## config.mk

```make
export PLATFORM = asap7
export DESIGN_NAME = digit_pair_loader
export DESIGN_NICKNAME = d
export VERILOG_FILES = /design/src/rtl/digit_pair_loader.sv
export SDC_FILE = /design/constraint.sdc
export NUM_CORES = 1
export LEC_CHECK = 0
export BUFFER_PORTS_ARGS = -buffer_cell BUFx4_ASAP7_75t_R
export CAP_MARGIN = 10
export CELL_PAD_IN_SITES_DETAIL_PLACEMENT = 0
export CELL_PAD_IN_SITES_GLOBAL_PLACEMENT = 2
export CORE_UTILIZATION = 42
export CORNER = TC
export DETAILED_ROUTE_END_ITERATION = 16
export GPL_TIMING_DRIVEN = 1
export HOLD_SLACK_MARGIN = 10.0
export PLACE_DENSITY_LB_ADDON = 0.1
export SLEW_MARGIN = 20
export SYNTH_ARGS = -nofsm -noshare
export SYNTH_HDL_FRONTEND = slang
export SYNTH_SLANG_ARGS = --single-unit
```

## constraint.sdc

```tcl
# times in ps, capacitances in fF
create_clock -name clk -period 390 [get_ports clk]
set_input_delay 19.5 -clock clk [delete_from_list [all_inputs] [get_ports clk]]
set_output_delay 19.5 -clock clk [all_outputs]
set_load 3 [all_outputs]
```

## src/rtl/digit_pair_loader.sv

```systemverilog
// Two-digit BCD entry front end: debounced enter/clear keys drive a small FSM
// that latches digit_a then digit_b and flags a complete pair with pair_valid.
module digit_pair_loader #(
    parameter int unsigned DEBOUNCE_CYCLES = 16
) (
    input  logic       clk,
    input  logic       reset_n,
    input  logic       key_enter_n,
    input  logic       key_clear_n,
    input  logic [3:0] sw_digit,
    output logic [3:0] digit_a,
    output logic [3:0] digit_b,
    output logic       pair_valid,
    output logic       entry_err,
    output logic [1:0] state
);

    localparam int unsigned CNT_W     = $clog2(DEBOUNCE_CYCLES + 1);
    localparam int unsigned NKEYS     = 2;
    localparam int unsigned KEY_ENTER = 0;
    localparam int unsigned KEY_CLEAR = 1;

    typedef enum logic [1:0] {
        WAIT_A     = 2'd0,
        WAIT_B     = 2'd1,
        PAIR_READY = 2'd2
    } state_t;

    logic [NKEYS-1:0] key_raw;
    logic [NKEYS-1:0] sync1_q;
    logic [NKEYS-1:0] sync2_q;
    logic [NKEYS-1:0] level_q;
    logic [NKEYS-1:0] level_dly_q;
    logic [NKEYS-1:0] press_c;
    logic [CNT_W-1:0] cnt_q [NKEYS];

    state_t     state_q, state_d;
    logic [3:0] digit_a_q, digit_a_d;
    logic [3:0] digit_b_q, digit_b_d;
    logic       pair_valid_q, pair_valid_d;
    logic       entry_err_q, entry_err_d;
    logic       enter_ev_c, clear_ev_c, digit_good_c;

    assign key_raw = {key_clear_n, key_enter_n};

    // Synchronize each raw key, then accept a level change only after
    // DEBOUNCE_CYCLES consecutive mismatching samples.
    always_ff @(posedge clk or negedge reset_n) begin
        if (!reset_n) begin
            sync1_q     <= '1;
            sync2_q     <= '1;
            level_q     <= '1;
            level_dly_q <= '1;
            for (int k = 0; k < NKEYS; k++) begin
                cnt_q[k] <= '0;
            end
        end else begin
            sync1_q     <= key_raw;
            sync2_q     <= sync1_q;
            level_dly_q <= level_q;
            for (int k = 0; k < NKEYS; k++) begin
                if (sync2_q[k] != level_q[k]) begin
                    if (cnt_q[k] == CNT_W'(DEBOUNCE_CYCLES - 1)) begin
                        level_q[k] <= sync2_q[k];
                        cnt_q[k]   <= '0;
                    end else begin
                        cnt_q[k] <= cnt_q[k] + CNT_W'(1);
                    end
                end else begin
                    cnt_q[k] <= '0;
                end
            end
        end
    end

    // Falling edge of the debounced level is a press; releases are ignored.
    assign press_c      = ~level_q & level_dly_q;
    assign clear_ev_c   = press_c[KEY_CLEAR];
    assign enter_ev_c   = press_c[KEY_ENTER];
    assign digit_good_c = (sw_digit <= 4'd9);

    always_ff @(posedge clk or negedge reset_n) begin
        if (!reset_n) begin
            state_q <= WAIT_A;
        end else begin
            state_q <= state_d;
        end
    end

    always_comb begin
        state_d = state_q;
        if (clear_ev_c) begin
            state_d = WAIT_A;
        end else begin
            case (state_q)
                WAIT_A:     if (enter_ev_c && digit_good_c) state_d = WAIT_B;
                WAIT_B:     if (enter_ev_c && digit_good_c) state_d = PAIR_READY;
                PAIR_READY: if (enter_ev_c && digit_good_c) state_d = WAIT_B;
                default:    state_d = WAIT_A;
            endcase
        end
    end

    // Clear and the unused encoding both return the datapath to its reset values.
    always_comb begin
        digit_a_d    = digit_a_q;
        digit_b_d    = digit_b_q;
        pair_valid_d = pair_valid_q;
        entry_err_d  = entry_err_q;
        if (clear_ev_c) begin
            digit_a_d    = 4'd0;
            digit_b_d    = 4'd0;
            pair_valid_d = 1'b0;
            entry_err_d  = 1'b0;
        end else begin
            case (state_q)
                WAIT_A: begin
                    if (enter_ev_c) begin
                        entry_err_d = !digit_good_c;
                        if (digit_good_c) digit_a_d = sw_digit;
                    end
                end
                WAIT_B: begin
                    if (enter_ev_c) begin
                        entry_err_d = !digit_good_c;
                        if (digit_good_c) begin
                            digit_b_d    = sw_digit;
                            pair_valid_d = 1'b1;
                        end
                    end
                end
                PAIR_READY: begin
                    if (enter_ev_c) begin
                        entry_err_d = !digit_good_c;
                        if (digit_good_c) begin
                            digit_a_d    = sw_digit;
                            digit_b_d    = 4'd0;
                            pair_valid_d = 1'b0;
                        end
                    end
                end
                default: begin
                    digit_a_d    = 4'd0;
                    digit_b_d    = 4'd0;
                    pair_valid_d = 1'b0;
                    entry_err_d  = 1'b0;
                end
            endcase
        end
    end

    always_ff @(posedge clk or negedge reset_n) begin
        if (!reset_n) begin
            digit_a_q    <= 4'd0;
            digit_b_q    <= 4'd0;
            pair_valid_q <= 1'b0;
            entry_err_q  <= 1'b0;
        end else begin
            digit_a_q    <= digit_a_d;
            digit_b_q    <= digit_b_d;
            pair_valid_q <= pair_valid_d;
            entry_err_q  <= entry_err_d;
        end
    end

    assign digit_a    = digit_a_q;
    assign digit_b    = digit_b_q;
    assign pair_valid = pair_valid_q;
    assign entry_err  = entry_err_q;
    assign state      = state_q;

endmodule

```

# Word-level counts from Yosys, hierarchy flattened
# Index checks and enable logic that the tools add are counted.
# W data, S select, Z words.
# word_totals
reg_bits	30
input_bits	8
output_inout_bits	12
wordCells	69
# classes
n_addsub	2
magnitude_cmp	1
eq_ne	17
n_mux	25
n_bitwise	2
n_reduce_logical	10
# ops
op	n
$mux W4	6
$mux W5	4
$ne A3 B3 Y1 const B	5
$ne A3 B1 Y1 const B	4
$pmux W4 S3	1
$add A5 B1 Y5 const B	2
$eq A5 B4 Y1 const B	2
$mux W1	8
$pmux W4 S2	1
$mux W2	3
$reduce_and A2 Y1	3
$reduce_and A5 Y1	1
$le A4 B4 Y1 const B	1
$ne A2 B2 Y1 const B	2
$pmux W2 S2	1
$pmux W1 S3	1
$reduce_and A3 Y1	1
$reduce_or A3 Y1	1
$and A2 B2 Y2	1
$eq A2 B1 Y1 const B	1
$eq A2 B2 Y1 const B	1
$logic_not A2 Y1	1
$ne A1 B1 Y1	2
$not A2 Y2	1
3 further kinds	3

# Depth between registers and ports, before layout
# Gate-level depths: netlist (run 1).
# logic_depth
depth_word	6
depth_mapped	5
mapped_depth_nobuf	4

# Worst setup path after synthesis (run 1)
# OpenSTA, ideal clock, no wires.
# synth_path
path_type	reg-to-reg
startpoint	register state_q[0] (netlist: state[0])
endpoint	register digit_b_q[0] (netlist: digit_b[0])
setup_ps	18.8
arrival_time_ps	193.0
required_ps	371.2
setup_slack_ps	178.3
path_stages_with_launch	5
n_path_buf	0
period_less_slack_ps	211.7
cell_sequence	DFFASRHQNx1 INVx2 AND5x1 AO22x1 OA21x2
# synth_between
elab_chain_len	3
elab_cells_between_ends	11
classes_between	eq/ne (7); mux (2); reduce/logical (2)
# synth_rtl
element	line_no	source
start: declaration	37	state_t state_q, state_d;
start signal: assignment	86	state_q <= state_d;
$eq A2 B1 Y1 (tied with other cells)	116	case (state_q)
$ne A3 B3 Y1 (no source line) (tied with other cells)	n/a	
$reduce_and A5 Y1 (no source line) or $mux W4 (tied branches)	n/a	
end signal: assignment	160	digit_b_q <= digit_b_d;
end: declaration	39	logic [3:0] digit_b_q, digit_b_d;
# Several ways; a longest one is shown, not always the timed one.
# A chain may end at the register's enable or synchronous reset.

# Final worst setup path (run 1)
# layout_path
startpoint	register level_q[0]
endpoint	register digit_a_q[0] (netlist: digit_a[0])
# layout_between
elab_chain_len	4
# layout_rtl
element	line_no	source
start: declaration	32	logic [NKEYS-1:0] level_q;
start signal: indexed assignment	64	level_q[k] <= sync2_q[k];
$not A2 Y2	77	assign press_c = ~level_q & level_dly_q;
$and A2 B2 Y2	77	
$ne A3 B1 Y1 (no source line)	n/a	
$reduce_and A3 Y1 (no source line)	n/a	
end signal: assignment	159	digit_a_q <= digit_a_d;
end: declaration	38	logic [3:0] digit_a_q, digit_a_d;
# No other way between the ends.

==> metrics.yaml, run 1 <==
grt:
  grt_max_degree: 31
  grt_pass1_vias: 1249
  grt_pass1_wl_um: 560
  grt_usage_pct: 5.82
  overflow: 0
route:
  routed_via_density: 5.53
  wl_per_cell_um: 1.43
  drt_pass1_iterations: 3
  wl_m3_um: 171
  ant_nets: 0
  drt_iter0_drc: 12
  routed_wl_um: 332
  vias: 1283
  drc_errors: 0
  wl_m4_um: 18
  wl_m2_um: 133
  top_layer: "M5"
placed_design:
  portBuffers: 19
  dp_slack_ps: 169
  dp_hpwl_um: 247
  gp_congestion: 0.509
timing:
  slew_viol_final: 0
  clock.fmax_mhz: 4410
  setup_slack_ps: 163
  worstMarginPinSlew_ps: 146
  relSlewSlack_pct: 54.5
  finalSetupViolations: 0
  fin_crit_sh_pct: 58.1
  period_needed_ps: 227
  setup_tns_ps: 0
  rsz0062_at_grt: "no"
  hold_viol: 0
  skew_ps: 3.53
clocking:
  cts.clk_slew.worst_paths_ps: 26
  post_cts_resized: 0
  cts-buffers-inserted: 5
  hold_buffers: 12
  cts_max_level: 2
  postCtsSetupRepairBufs: 0
  numClockSinks: 30
  max-clock-path-buffers: 2
  clock_latency_ps: 48
  cts_tree: "built"
  cts-root-buf: "BUFx2"
critical_path:
  critPathMaxFanout: 6
  worst_setup_path_start_kind: "register"
  ff2ff_path_depth: 4
  r2r_setup_slack_ps: 163
  crit_buf_inv: 1
  crit_path_cell_trace: "INVx2, OR4x1, OA211x2, AO32x1"
  end_kind: "register"
  r2r_start: "level_q[0]"
  worstPathRequired_ps: 434
  criticalPathCategory: "reg2reg"
  slowest_delay_ps: 85
  critPathSlowestCell: "DFFASRHQNx1"
  reg2reg_to: "digit_a[0]"
  critPathTopFamily: "flip-flops"
  cp.arrival_ps: 270
synthesis:
  synth_area_leaders: "DFFASRHQNx1, AND2x2, AND3x1"
  synth_seq_cells: 30
  yosysWarnings: 1
  synth_cell_types: 24
  synth_top_area_share_pct: 58.7
  syn_avg_cell_area_um2: 0.164
  yosysSeqAreaShare_pct: 58.7
  syn_inst: 118
  syn_area_um2: 19.4
  synth_top_area_cell: "DFFASRHQNx1"
power:
  p_per_area_nw_per_um2: 5090
  irDropWorstVdd_mv: 1.04
  p_leak_nw: 18.7
floorplanning:
  design.core.area_um2: 43.7
  die_x_um: 8.79
  die_area_um2: 77.3
  rows: 24
  ioPinCount: 20
  die_y_um: 8.79
  initial_utilization_pct: 44.3
finish:
  drive_gt1_share_pct: 35.9
  area_growth_pct: 30.5
  antennaDiodeCount: 0
  layout.nets: 192
  fill_cells: 240
hold_path:
  holdCritStartpoint: "sw_digit[0]"
  holdPathEnd: "digit_a[0]"
  whs_path_depth: 3
  hold_class: "in2reg"
job:
  maxCapViolations: 0
outcome:
  run_status: "complete, no violations"
## registers in the layout (all words and copies together), names as in the netlist
| signal | count |
|---|---|
| cnt_q | 10 |
| digit_a | 4 |
| digit_b | 4 |
| entry_err | 1 |
| level_dly_q | 2 |
| level_q | 2 |
| pair_valid | 1 |
| state | 2 |
| sync1_q | 2 |
| sync2_q | 2 |
## kinds of logic after synthesis
kind of cell	count (synthesis)	synth area share, %
and+or+nand+nor	36	16.8
buffers and inverters	21	5.27
other	1	0.226
xor gates and xnor gates	4	3.31
AOI/OAI and AO/OA	26	15.7
DFF	30	58.7
## area by class of cell
type                    instances  area [µm²]  share of cell area (%)
flip-flops and latches         30        11.4                    45.0
inverters                      20       0.933                    3.69
tie cells                      30        1.31                    5.19
clock buffers                   7       0.510                    2.02
multi-input cells              66        6.94                    27.5
well taps                      48        1.40                    5.54
repair buffers                 31        2.81                    11.1
## layer usage
layer | GRT usage, % | vias up
M2 | 12.2 | 731
M1 | - | 495
M3 | 11.7 | 45
M4 | 2.31 | 12
M5 | 2.24 | 0
M7 | 0 | -
M6 | 0 | 0
## worst reg2reg max path: cells and delay by family, from the launching register on
family	cells	stage delay, ps
and+or+nand+nor	1	37
DFF	1	85
buffers and inverters	1	23
AOI/OAI and AO/OA	2	78
## cell usage after synthesis, drive strengths merged
cell type and instances:
NOR2 8, INV 20, AOI21 3, NAND2 2, AND2 9, AO22 4
OA211 2, AND3 9, BUF 1, XOR2 4, TIEHI 1, OA21 7
AO31 1, OR2 1, OR3 2, DFFASRHQN 30, AO32 4, AND5 1
AO21 2, OR4 4, OAI21 3
## cells in the final DEF, fill, tap and decap left out, drive strengths merged, types with 7 or more instances in the layout
cell	n
NOR2	8
TIEHI	30
INV	20
DFFASRHQN	30
AND3	9
OA21	7
BUF	38
AND2	9
## metrics by stage
stage          util [%]  total power, mW  std cells  hold WS, ps  instance area, µm²
6_report           57.8            0.129        232         16.1                25.3
5_1_grt            57.8            0.134        232         13.2                25.3
4_1_cts            57.8            0.130        232         14.9                25.3
3_5_place_dp       54.6           0.0825        213         32.0                23.9
3_3_place_gp       54.6           0.0822        213         32.0                23.9
2_1_floorplan         -           0.0762        147        -7.17                20.6
## how the worst max path moves through the flow
stage	from	end	slack (ps)	depth (start not counted)
floorplan	state[0]	digit_b[0]	178	4
global placement	level_q[0]	digit_a[1]	171	4
detailed placement	level_q[0]	digit_a[0]	169	4
CTS	level_q[0]	digit_a[0]	164	4
global route	level_q[0]	digit_a[0]	158	4
finish	level_q[0]	digit_a[0]	163	4
## where the power goes
part           internal (mW)  switching [mW]
logic                0.00900         0.00899
registers             0.0617         0.00292
clock network         0.0181          0.0280
total                 0.0887          0.0399
(Power assumes the default switching activity.)
==> inputs of run 2 (changes only) <==
Settings changed: CORE_UTILIZATION 42 to 39.
Clock period 390 ps to 210 ps, I/O delays scaled along.
==> run 2 against run 1 <==
- combinational power is 130% higher
- worst hold slack worse by 1.2 ps
- clock power rose to 2.6 times the previous value
- flip-flop and latch count unchanged
- wire length grew 4.8%
- largest cell class unchanged
- highest routed layer unchanged
==> metrics.yaml, run 2 (same netlist as run 1, synthesis figures left out) <==
outcome:
  run_status: "complete, no violations"
floorplanning:
  die_area_um2: 81.9
  design.core.area_um2: 47.4
  ioPinCount: 20
  initial_utilization_pct: 40.9
  die_y_um: 9.05
  rows: 25
  die_x_um: 9.05
grt:
  grt_pass1_vias: 1336
  grt_max_degree: 31
  grt_usage_pct: 5.78
  grt_pass1_wl_um: 577
  overflow: 0
finish:
  regMostFlops: "cnt_q"
  fill_cells: 258
  final_cell_mix: "DFFASRHQNx1, TIEHIx1, BUFx2"
  final_util_pct: 57.0
  area_growth_pct: 39.4
  regArea_um2: 11.4
  final_cells: 249
  multi_input_area_um2: 7.12
  layout.nets: 206
  finalInstanceArea_um2: 27.0
  antennaDiodeCount: 0
  drive_gt1_share_pct: 41.7
  largest_register_ffs: 10
clocking:
  cts_max_level: 2
  max-clock-path-buffers: 2
  cts_tree: "built"
  cts-buffers-inserted: 5
  cts-root-buf: "BUFx2"
  cts.clk_slew.worst_paths_ps: 29
  clock_latency_ps: 50
  numClockSinks: 30
critical_path:
  worst_setup_path_start_kind: "register"
  cp.arrival_ps: 251
  reg2reg_to: "digit_a[1]"
  ff2ff_path_depth: 4
  end_kind: "register"
  worstPathRequired_ps: 255
  criticalPathCategory: "reg2reg"
  r2r_start: "state[0]"
  critPathMaxFanout: 5
  r2r_setup_slack_ps: 4
route:
  drc_errors: 0
  ant_nets: 0
  drt_pass1_iterations: 2
  drt_iter0_drc: 34
  wl_per_cell_um: 1.40
  routed_via_density: 5.34
  vias: 1330
  routed_wl_um: 348
timing:
  slew_viol_final: 0
  relSlewSlack_pct: 55.7
  finalSetupViolations: 0
  worstMarginPinSlew_ps: 142
  clock.fmax_mhz: 4860
  rsz0062_at_grt: "no"
  skew_ps: 4.58
  period_needed_ps: 206
  hold_viol: 0
  fin_crit_sh_pct: 98.0
  hold_ws_ps: 15.0
hold_path:
  whs_path_depth: 4
  holdPathEnd: "sync1_q[1]"
  hold_class: "in2reg"
  holdCritStartpoint: "key_clear_n"
power:
  irDropWorstVdd_mv: 1.82
  p_leak_nw: 21.3
  p_per_area_nw_per_um2: 10400
placed_design:
  dp_hpwl_um: 259
  portBuffers: 19
  dp_cells: 224
  gp_congestion: 0.515
  place_area_um2: 24.9
job:
  maxCapViolations: 0
[run 2: cell types whose count changed in the layout (fill, tap and decap cells not counted)]
cell | before | now
BUFx10 | 0 | 1
BUFx8 | 0 | 1
INVx1 | 17 | 16
INVx2 | 2 | 3
BUFx2 | 19 | 22
BUFx3 | 0 | 10
AND5x2 | 0 | 1
AND5x1 | 1 | 0
[run 2: through the flow]
step / TNS, ps / power [mW] / setup WS (ps)
2_1_floorplan: -0.897 / 0.142 / -0.224
3_3_place_gp: 0 / 0.157 / 10.1
3_5_place_dp: 0 / 0.157 / 6.72
4_1_cts: 0 / 0.282 / 3.79
5_1_grt: 0 / 0.289 / 0.320
6_report: 0 / 0.280 / 4.27
[run 2: how the worst max path moves through the flow]
stage	startpoint	end	slack, ps	depth (start not counted)
2_1_floorplan	state[0]	digit_a[0]	-0.2	4
3_3_place_gp	level_dly_q[0]	digit_b[2]	10	4
3_5_place_dp	level_dly_q[0]	digit_b[2]	7	4
4_1_cts	level_dly_q[0]	digit_b[0]	4	4
5_1_grt	state[0]	digit_a[3]	0.3	4
6_report	state[0]	digit_a[1]	4	4
[run 2: cell type report]
type / count / share of cell area (%)
Sequential cell: 30 / 42.1
Multi-Input combinational cell: 66 / 26.3
Timing Repair Buffer: 45 / 14.7
Tap cell: 50 / 5.40
Tie cell: 30 / 4.86
Inverter: 20 / 3.51
Clock buffer: 8 / 3.02
[run 2: what timing repair did]
| action | CTS | global route |
|---|---|---|
| hold endpoints to repair | 40 | 0 |
| setup buffers | 1 | 0 |
| endpoints found under the setup margin | 1 | 3 |
| resized for setup | 0 | 1 |
| hold buffers | 16 | 0 |
[run 2: critical path, stage by stage, from the launching register on]
cell,delay (ps)
DFFASRHQNx1,71
INVx2,17
OR4x1,36
OA211x2,44
AO32x1,33
[run 2: per-layer routing]
layer	wire length [µm]	track usage, %	share of wire, %	vias to the layer above
M1	-	-	-	524
M2	130	11.9	37	735
M3	183	12.0	53	58
M4	27	2.53	7.8	13
M5	7	1.79	2.0	0
M6	0	0	0	0
M7	0	0	0	-
[run 2: power by group]
part           leakage, nW  internal (mW)  total [mW]  switching (mW)
logic                 15.6         0.0209      0.0411          0.0202
registers             4.74          0.114       0.118         0.00330
clock network        0.955         0.0644       0.121          0.0563
